<file path="src/rtl/pcpi_bridge_pkg.sv">
// ----------------------------------------------------------------------------
// pcpi_bridge_pkg
// Shared definitions for the serial-to-PCPI bridge:
//   - FSM state encoding (enum and matching localparam constants)
//   - default segment / instruction / result widths
//   - index-width helper used to size the segment counters
// ----------------------------------------------------------------------------
package pcpi_bridge_pkg;

    localparam logic [1:0] ST_LOAD   = 2'b00;
    localparam logic [1:0] ST_ISSUE  = 2'b01;
    localparam logic [1:0] ST_UNLOAD = 2'b10;

    typedef enum logic [1:0] {
        LOAD   = ST_LOAD,
        ISSUE  = ST_ISSUE,
        UNLOAD = ST_UNLOAD
    } bridge_state_e;

    localparam int DEF_SEG_W  = 4;
    localparam int DEF_INSN_W = 32;
    localparam int DEF_RES_W  = 32;

    // Counter width able to index max(a, b) segments; never narrower than 1 bit.
    function automatic int idx_width(input int a, input int b);
        int m;
        m = (a > b) ? a : b;
        return (m <= 1) ? 1 : $clog2(m);
    endfunction

endpackage

</file>
<file path="src/rtl/pcpi_serial_bridge_if.sv">
// ----------------------------------------------------------------------------
// pcpi_serial_bridge_if
// PCPI handshake bundle between the serial bridge and a coprocessor.
//   pcpi_valid / pcpi_insn : bridge -> coprocessor
//   pcpi_ready / pcpi_wr / pcpi_wait / pcpi_rd : coprocessor -> bridge
// Modports: master = bridge side, slave = coprocessor side.
// ----------------------------------------------------------------------------
interface pcpi_serial_bridge_if
    import pcpi_bridge_pkg::*;
#(
    parameter int INSN_W = DEF_INSN_W,
    parameter int RES_W  = DEF_RES_W
) ();

    logic              pcpi_valid;
    logic [INSN_W-1:0] pcpi_insn;
    logic              pcpi_ready;
    logic              pcpi_wr;
    logic              pcpi_wait;
    logic [RES_W-1:0]  pcpi_rd;

    modport master (
        output pcpi_valid, pcpi_insn,
        input  pcpi_ready, pcpi_wr, pcpi_wait, pcpi_rd
    );

    modport slave (
        input  pcpi_valid, pcpi_insn,
        output pcpi_ready, pcpi_wr, pcpi_wait, pcpi_rd
    );

endinterface

</file>
<file path="src/rtl/pcpi_seg_serializer.sv">
// ----------------------------------------------------------------------------
// pcpi_seg_serializer
// Holds a parallel-loaded result word and presents it one SEG_W segment at a
// time, LSB segment first.
//   clk, rst_n : clock, asynchronous active-low reset
//   load       : capture load_data, restart at segment 0
//   load_data  : RES_W-bit result word
//   advance    : current segment consumed, move to the next (wraps after last)
//   seg_out    : segment selected by idx
//   idx        : current segment index
// ----------------------------------------------------------------------------
module pcpi_seg_serializer
    import pcpi_bridge_pkg::*;
#(
    parameter int SEG_W = DEF_SEG_W,
    parameter int RES_W = DEF_RES_W,
    parameter int IDX_W = 3
) (
    input  logic             clk,
    input  logic             rst_n,
    input  logic             load,
    input  logic [RES_W-1:0] load_data,
    input  logic             advance,
    output logic [SEG_W-1:0] seg_out,
    output logic [IDX_W-1:0] idx
);

    localparam int              NRES     = RES_W / SEG_W;
    localparam logic [IDX_W-1:0] LAST_IDX = IDX_W'(NRES - 1);

    logic [RES_W-1:0] res_r;
    logic [IDX_W-1:0] idx_r;
    logic [SEG_W-1:0] seg_s;

    // Result register and segment index.
    always_ff @(posedge clk or negedge rst_n) begin
        if (!rst_n) begin
            res_r <= '0;
            idx_r <= '0;
        end else if (load) begin
            res_r <= load_data;
            idx_r <= '0;
        end else if (advance) begin
            if (idx_r == LAST_IDX) begin
                idx_r <= '0;
            end else begin
                idx_r <= idx_r + IDX_W'(1);
            end
        end
    end

    // Segment select: shift the held word down by idx segments.
    always_comb begin
        seg_s = SEG_W'(res_r >> (32'(idx_r) * SEG_W));
    end

    assign seg_out = seg_s;
    assign idx     = idx_r;

endmodule

</file>
<file path="src/rtl/pcpi_serial_bridge.sv">
// ----------------------------------------------------------------------------
// pcpi_serial_bridge
// Loads a coprocessor instruction SEG_W bits per cycle, issues it over PCPI
// with a valid/ready handshake, and returns a written-back result serially.
// Optional feature macro: PCPI_BRIDGE_TIMEOUT_EN (abort ISSUE after
// TIMEOUT_CYC non-waiting cycles without pcpi_ready, sticky err_timeout).
// Ports:
//   clk, rst_n        : clock, asynchronous active-low reset
//   seg_in/seg_valid  : instruction segment input, LSB segment first
//   seg_ready         : high in LOAD
//   pcpi (master)     : PCPI handshake bundle
//   res_seg/res_valid : result segment output, LSB segment first
//   res_ready         : host consumes res_seg
//   busy              : any state other than LOAD
//   err_timeout       : sticky abort flag, cleared by next accepted segment
// ----------------------------------------------------------------------------
module pcpi_serial_bridge
    import pcpi_bridge_pkg::*;
#(
    parameter int SEG_W       = DEF_SEG_W,
    parameter int INSN_W      = DEF_INSN_W,
    parameter int RES_W       = DEF_RES_W,
    parameter int TIMEOUT_CYC = 64
) (
    input  logic                 clk,
    input  logic                 rst_n,
    input  logic [SEG_W-1:0]     seg_in,
    input  logic                 seg_valid,
    output logic                 seg_ready,
    pcpi_serial_bridge_if.master pcpi,
    output logic [SEG_W-1:0]     res_seg,
    output logic                 res_valid,
    input  logic                 res_ready,
    output logic                 busy,
    output logic                 err_timeout
);

    localparam int NSEG  = INSN_W / SEG_W;
    localparam int NRES  = RES_W / SEG_W;
    localparam int IDX_W = idx_width(NSEG, NRES);

    localparam logic [IDX_W-1:0] LAST_SEG = IDX_W'(NSEG - 1);
    localparam logic [IDX_W-1:0] LAST_RES = IDX_W'(NRES - 1);

    if ((INSN_W % SEG_W) != 0) begin : g_bad_insn_w
        $error("INSN_W must be a multiple of SEG_W");
    end
    if ((RES_W % SEG_W) != 0) begin : g_bad_res_w
        $error("RES_W must be a multiple of SEG_W");
    end
    if (TIMEOUT_CYC < 2) begin : g_bad_timeout
        $error("TIMEOUT_CYC must be at least 2");
    end

    logic [1:0]        state_r;
    logic [1:0]        state_nxt_s;
    logic [IDX_W-1:0]  idx_r;
    logic [INSN_W-1:0] insn_r;
    logic [IDX_W-1:0]  ser_idx_s;
    logic              timeout_hit_s;
    logic              accept_s;
    logic              res_load_s;
    logic              res_adv_s;

    assign accept_s   = (state_r == ST_LOAD) && seg_valid;
    assign res_load_s = (state_r == ST_ISSUE) && pcpi.pcpi_ready && pcpi.pcpi_wr;
    assign res_adv_s  = (state_r == ST_UNLOAD) && res_ready;

    // Next-state decode; pcpi_ready takes priority over a simultaneous timeout.
    always_comb begin
        state_nxt_s = state_r;
        case (state_r)
            ST_LOAD: begin
                if (seg_valid && (idx_r == LAST_SEG)) begin
                    state_nxt_s = ST_ISSUE;
                end else begin
                    state_nxt_s = ST_LOAD;
                end
            end
            ST_ISSUE: begin
                if (pcpi.pcpi_ready) begin
                    state_nxt_s = pcpi.pcpi_wr ? ST_UNLOAD : ST_LOAD;
                end else if (timeout_hit_s) begin
                    state_nxt_s = ST_LOAD;
                end else begin
                    state_nxt_s = ST_ISSUE;
                end
            end
            ST_UNLOAD: begin
                if (res_ready && (ser_idx_s == LAST_RES)) begin
                    state_nxt_s = ST_LOAD;
                end else begin
                    state_nxt_s = ST_UNLOAD;
                end
            end
            default: begin
                state_nxt_s = ST_LOAD;
            end
        endcase
    end

    // State register.
    always_ff @(posedge clk or negedge rst_n) begin
        if (!rst_n) begin
            state_r <= ST_LOAD;
        end else begin
            state_r <= state_nxt_s;
        end
    end

    // Instruction assembly: write the accepted segment into its slot.
    always_ff @(posedge clk or negedge rst_n) begin
        if (!rst_n) begin
            insn_r <= '0;
            idx_r  <= '0;
        end else if (accept_s) begin
            for (int i = 0; i < NSEG; i++) begin
                if (idx_r == IDX_W'(i)) begin
                    insn_r[i*SEG_W +: SEG_W] <= seg_in;
                end
            end
            if (idx_r == LAST_SEG) begin
                idx_r <= '0;
            end else begin
                idx_r <= idx_r + IDX_W'(1);
            end
        end
    end

`ifdef PCPI_BRIDGE_TIMEOUT_EN
    localparam int               TCNT_W    = $clog2(TIMEOUT_CYC);
    localparam logic [TCNT_W-1:0] TCNT_LAST = TCNT_W'(TIMEOUT_CYC - 1);

    logic [TCNT_W-1:0] tcnt_r;
    logic              err_r;

    assign timeout_hit_s = (state_r == ST_ISSUE) && !pcpi.pcpi_wait && (tcnt_r == TCNT_LAST);

    // Non-waiting ISSUE cycle counter; held at 0 outside ISSUE so entry starts at 0.
    always_ff @(posedge clk or negedge rst_n) begin
        if (!rst_n) begin
            tcnt_r <= '0;
        end else if ((state_r != ST_ISSUE) || pcpi.pcpi_wait) begin
            tcnt_r <= '0;
        end else if (tcnt_r != TCNT_LAST) begin
            tcnt_r <= tcnt_r + TCNT_W'(1);
        end
    end

    // Sticky abort flag.
    always_ff @(posedge clk or negedge rst_n) begin
        if (!rst_n) begin
            err_r <= 1'b0;
        end else if (timeout_hit_s && !pcpi.pcpi_ready) begin
            err_r <= 1'b1;
        end else if (accept_s) begin
            err_r <= 1'b0;
        end
    end

    assign err_timeout = err_r;
`else
    logic unused_wait_s;

    assign unused_wait_s = pcpi.pcpi_wait;
    assign timeout_hit_s = 1'b0;
    assign err_timeout   = 1'b0;
`endif

    pcpi_seg_serializer #(
        .SEG_W (SEG_W),
        .RES_W (RES_W),
        .IDX_W (IDX_W)
    ) u_ser (
        .clk       (clk),
        .rst_n     (rst_n),
        .load      (res_load_s),
        .load_data (pcpi.pcpi_rd),
        .advance   (res_adv_s),
        .seg_out   (res_seg),
        .idx       (ser_idx_s)
    );

    assign seg_ready       = (state_r == ST_LOAD);
    assign busy            = (state_r != ST_LOAD);
    assign res_valid       = (state_r == ST_UNLOAD);
    assign pcpi.pcpi_valid = (state_r == ST_ISSUE);
    assign pcpi.pcpi_insn  = insn_r;

endmodule

</file>
<file path="src/flat_wrapper.sv">
// flat-port wrapper written by rule: the top's interface ports become plain ports
module pcpi_serial_bridge_flat import pcpi_bridge_pkg::*;
#(
    parameter int SEG_W       = DEF_SEG_W,
    parameter int INSN_W      = DEF_INSN_W,
    parameter int RES_W       = DEF_RES_W,
    parameter int TIMEOUT_CYC = 64
)
  (clk, rst_n, seg_in, seg_valid, seg_ready, res_seg, res_valid, res_ready, busy, err_timeout, pcpi_pcpi_valid, pcpi_pcpi_insn, pcpi_pcpi_ready, pcpi_pcpi_wr, pcpi_pcpi_wait, pcpi_pcpi_rd);
  pcpi_serial_bridge_if #(.INSN_W(INSN_W), .RES_W(RES_W)) pcpi_i ();
  input  logic clk;
  input  logic rst_n;
  input  logic [SEG_W-1:0] seg_in;
  input  logic seg_valid;
  output logic seg_ready;
  output logic [SEG_W-1:0] res_seg;
  output logic res_valid;
  input  logic res_ready;
  output logic busy;
  output logic err_timeout;
  output wire logic [$bits(pcpi_i.pcpi_valid)-1:0] pcpi_pcpi_valid;
  output wire logic [$bits(pcpi_i.pcpi_insn)-1:0] pcpi_pcpi_insn;
  input wire logic [$bits(pcpi_i.pcpi_ready)-1:0] pcpi_pcpi_ready;
  input wire logic [$bits(pcpi_i.pcpi_wr)-1:0] pcpi_pcpi_wr;
  input wire logic [$bits(pcpi_i.pcpi_wait)-1:0] pcpi_pcpi_wait;
  input wire logic [$bits(pcpi_i.pcpi_rd)-1:0] pcpi_pcpi_rd;
  assign pcpi_pcpi_valid = pcpi_i.pcpi_valid;
  assign pcpi_pcpi_insn = pcpi_i.pcpi_insn;
  assign pcpi_i.pcpi_ready = pcpi_pcpi_ready;
  assign pcpi_i.pcpi_wr = pcpi_pcpi_wr;
  assign pcpi_i.pcpi_wait = pcpi_pcpi_wait;
  assign pcpi_i.pcpi_rd = pcpi_pcpi_rd;
  pcpi_serial_bridge #(.SEG_W(SEG_W), .INSN_W(INSN_W), .RES_W(RES_W), .TIMEOUT_CYC(TIMEOUT_CYC)) u_core (.clk(clk), .rst_n(rst_n), .seg_in(seg_in), .seg_valid(seg_valid), .seg_ready(seg_ready), .pcpi(pcpi_i), .res_seg(res_seg), .res_valid(res_valid), .res_ready(res_ready), .busy(busy), .err_timeout(err_timeout));
endmodule
</file>
<file path="config.mk">
export PLATFORM = asap7
export DESIGN_NAME = pcpi_serial_bridge_flat
export DESIGN_NICKNAME = d
export VERILOG_FILES = /design/src/rtl/pcpi_bridge_pkg.sv /design/src/rtl/pcpi_serial_bridge_if.sv /design/src/rtl/pcpi_seg_serializer.sv /design/src/rtl/pcpi_serial_bridge.sv /design/src/flat_wrapper.sv
export SDC_FILE = /design/constraint.sdc
export NUM_CORES = 1
export LEC_CHECK = 0
export CAP_MARGIN = 25
export CORE_UTILIZATION = 30
export CORNER = TC
export CTS_BUF_LIST = BUFx16f_ASAP7_75t_R
export DETAILED_ROUTE_END_ITERATION = 6
export DONT_BUFFER_PORTS = 1
export GPL_ROUTABILITY_DRIVEN = 0
export SLEW_MARGIN = 40
export SYNTH_ARGS = -nofsm -noshare
export SYNTH_HDL_FRONTEND = slang
export SYNTH_SLANG_ARGS = --single-unit
</file>
<file path="constraint.sdc">
# times in ps, capacitances in fF
create_clock -name clk -period 214 [get_ports clk]
set_clock_uncertainty 10 [all_clocks]
set_input_delay 21.4 -clock clk [delete_from_list [all_inputs] [get_ports clk]]
set_output_delay 21.4 -clock clk [all_outputs]
set_load 5 [all_outputs]
</file>
==> metrics.yaml <==
global_routing:
  grt_pass1_vias: 3939
  grt_max_degree: 46
  grt_pass1_wl_microns: 1959
  grtUsageTotal_pct: 6.814
  grt_overflow: 0
synthesis:
  netlist_instances: 359
  post-synth-top-area-cell: "DFFASRHQNx1"
  yosysWarningCount: 1
  ys_top_cells_by_area: "DFFASRHQNx1, NOR2x1, AO21x1"
  synth_top_flop_cell: "DFFASRHQNx1"
  async_flop_share_pct: 100.0
  syn_area_sq_um: 52.26
  postSynthAreaPerCell_sq_um: 0.1456
  ys_seq_area_share_pct: 52.23
  synth.top_cells.by_count: "DFFASRHQNx1, INVx1, NOR2x1"
  ys_ff_latch: 72
  synth_top_area_share_pct: 52.23
  yosysUniqueCellTypes: 28
  yosysMostFrequentCell: "DFFASRHQNx1"
critical_path:
  worstPathArrival_ps: 257
  rr_endpoint: "u_core.pcpi.pcpi_insn[23]"
  critPathTopFamily: "simple AND/OR/NAND/NOR gates"
  startpoint: "u_core.u_ser.idx[0]"
  r2r_start: "u_core.state_r[0]"
  rrSetupSlack_ps: -35
  crit_buf_inv: 2
  cpPeakStageDelay_ps: 58
  cpMostUsedCell: "BUFx6f"
  cp_data_required_time_ps: 183
  crit_chain: "BUFx6f > BUFx6f > NAND2x1 > OA211x2 > OR4x2"
  cp_max_fo: 7
  start_kind: "flop"
  cp-end-kind: "output pin"
  slowest_stage: "OR4x2"
  path_class: "flop to output pin"
  reg2reg_depth: 6
  worstSetupPathDepth: 5
  endpoint: "res_seg[1]"
route:
  ant_nets: 0
  vias_per_cell: 5.919
  drc: 0
  vias: 3871
  firstDrtPassIters: 3
  drtIter0Drc: 66
  routed_wl_microns: 1245
  wl_per_cell_microns: 1.904
floorplanning:
  core_sq_um: 170.1
  die-area_sq_um: 230.9
  start_util_pct: 30.73
  rows: 48
  ios: 84
  die_h_microns: 15.20
  die_x_microns: 15.20
timing:
  max_freq_mhz: 3462
  layout_setup_ws_ps: -74.87
  slew_violations: 0
  post-route-min-period_ps: 288.9
  finalCritPeriodShare_pct: 135.0
  relSlewSlack_pct: 62.09
  worst_pin_slew_ps: 121.3
  hold_violations: 0
  final-setup-viol-count: 75
  rsz0062_at_grt: "yes"
run_status:
  violations: "setup timing"
  status: "finished with violations"
hold_path:
  min_path_type: "input pin to flop"
  whs_path_depth: 2
final_layout:
  area_growth_pct: 46.40
  diodes: 0
  num-nets-final: 597
  drive_above_1_share_pct: 46.77
  nFillCells: 814
  fin_cells: 654
  final_util_pct: 44.98
clock_network:
  numCtsBuffers: 9
  cts_root_buffer: "BUFx16f"
  clk_latency_ps: 46
  cts_tree: "done"
  path_clk_slew_ps: 10
  cts-htree-levels: 3
  clockBufferDepth: 2
  clock-sinks: 72
placement:
  io_buffer_count: 0
  place_inst: 538
  dp_hpwl_microns: 831.8
  pre_cts_ws_ps: -27.60
power_and_ir_drop:
  total_power_w: 0.002791
  power.leakage_nw: 63.22
  powerDensity_mw_per_mm2: 36490
  ir_worst_vdd_mv: 8.995
job:
  max-cap-violations: 0
registers in the layout, indices dropped and copies added, names as in the netlist:
name,flops
u_core.state_r,2
u_core.idx_r,3
u_core.pcpi.pcpi_insn,32
u_core.u_ser.res_r,32
u_core.u_ser.idx,3
layout by cell type (no fill, tap or decap), drive strengths merged:
cell,n
OA21,21
NAND2,37
INV,65
NOR2,47
OR3,2
OA211,15
AND2,7
OR5,5
AND5,1
AOI21,2
TIEHI,72
AO21,48
BUF,145
NAND3,1
XNOR2,4
AND3,3
TIELO,1
OR4,7
DFFASRHQN,72
AND4,3
area by class of cell:
class / count / area (sq um) / share of cell area (%)
Tie cell: 73 / 3.193 / 4.174
Tap cell: 96 / 2.799 / 3.659
Sequential cell: 72 / 27.29 / 35.68
Timing Repair Buffer: 136 / 14.42 / 18.85
Multi-Input combinational cell: 203 / 22.83 / 29.85
Clock buffer: 9 / 2.887 / 3.774
Clock inverter: 6 / 0.2916 / 0.3812
Inverter: 58 / 2.712 / 3.545
Timing Repair inverter: 1 / 0.07290 / 0.09529
what timing repair did:
item	in CTS	in global routing
hold buffers	76	0
gates cloned	10	0
hold endpoints to repair	139	0
endpoints found under the setup margin	75	77
pin swaps	11	15
setup buffers	14	5
how the worst min path moves through the flow:
stage	start	endpoint	slack, ps
after floorplan	rst_n	u_core.idx_r[0]	-10
after global placement	rst_n	u_core.u_ser.res_r[9]	-8
after detailed placement	rst_n	u_core.u_ser.res_r[9]	-8
after CTS	seg_in[2]	u_core.pcpi.pcpi_insn[2]	0.3
after global routing	seg_in[2]	u_core.pcpi.pcpi_insn[2]	1
final	seg_in[1]	u_core.pcpi.pcpi_insn[17]	2
cell families (layout without fill, tap and decap cells):
logic type,after synthesis,in the layout,synth area share (%)
and+or+nand+nor,113,113,20.12
AOI/OAI and AO/OA,86,86,16.04
buffers and inverters,82,210,10.21
DFF,72,72,52.23
xor gates and xnor gates,4,4,1.228
other,2,73,0.1674
per-layer routing:
layer	vias to the layer above	routed length, microns	part of all wire [%]	global-route usage (%)
M1	1457	-	-	-
M2	2149	418	34	13.44
M3	219	660	53	14.54
M4	46	128	10	3.160
M5	0	37	3.0	2.002
M6	0	0	0	0
M7	-	0	0	0
where the power goes:
part	switching, W	leakage (nW)	internal, W
registers	0.000212	13.1	0.000704
logic	0.000681	45.3	0.000738
clock network	0.000164	4.81	0.000293
total	0.00106	63.2	0.00173
worst register-to-register path, stage delays in order (launching register included):
cell,delay (ps)
DFFASRHQNx1,57
BUFx3,27
BUFx3,21
NAND3x1,12
OR4x2,58
NAND2x1,21
OA21x2,23
through the flow:
| step | TNS (ps) | hold WS (ps) | cell area [sq um] |
|---|---|---|---|
| after floorplan | -1088 | -9.763 | 56.83 |
| after global placement | -1297 | -8.494 | 59.92 |
| after detailed placement | -1365 | -8.408 | 59.92 |
| after CTS | -2052 | 0.3252 | 74.34 |
| after global routing | -2519 | 1.108 | 76.50 |
| final | -2089 | 1.572 | 76.50 |
(Power assumes the default switching activity.)
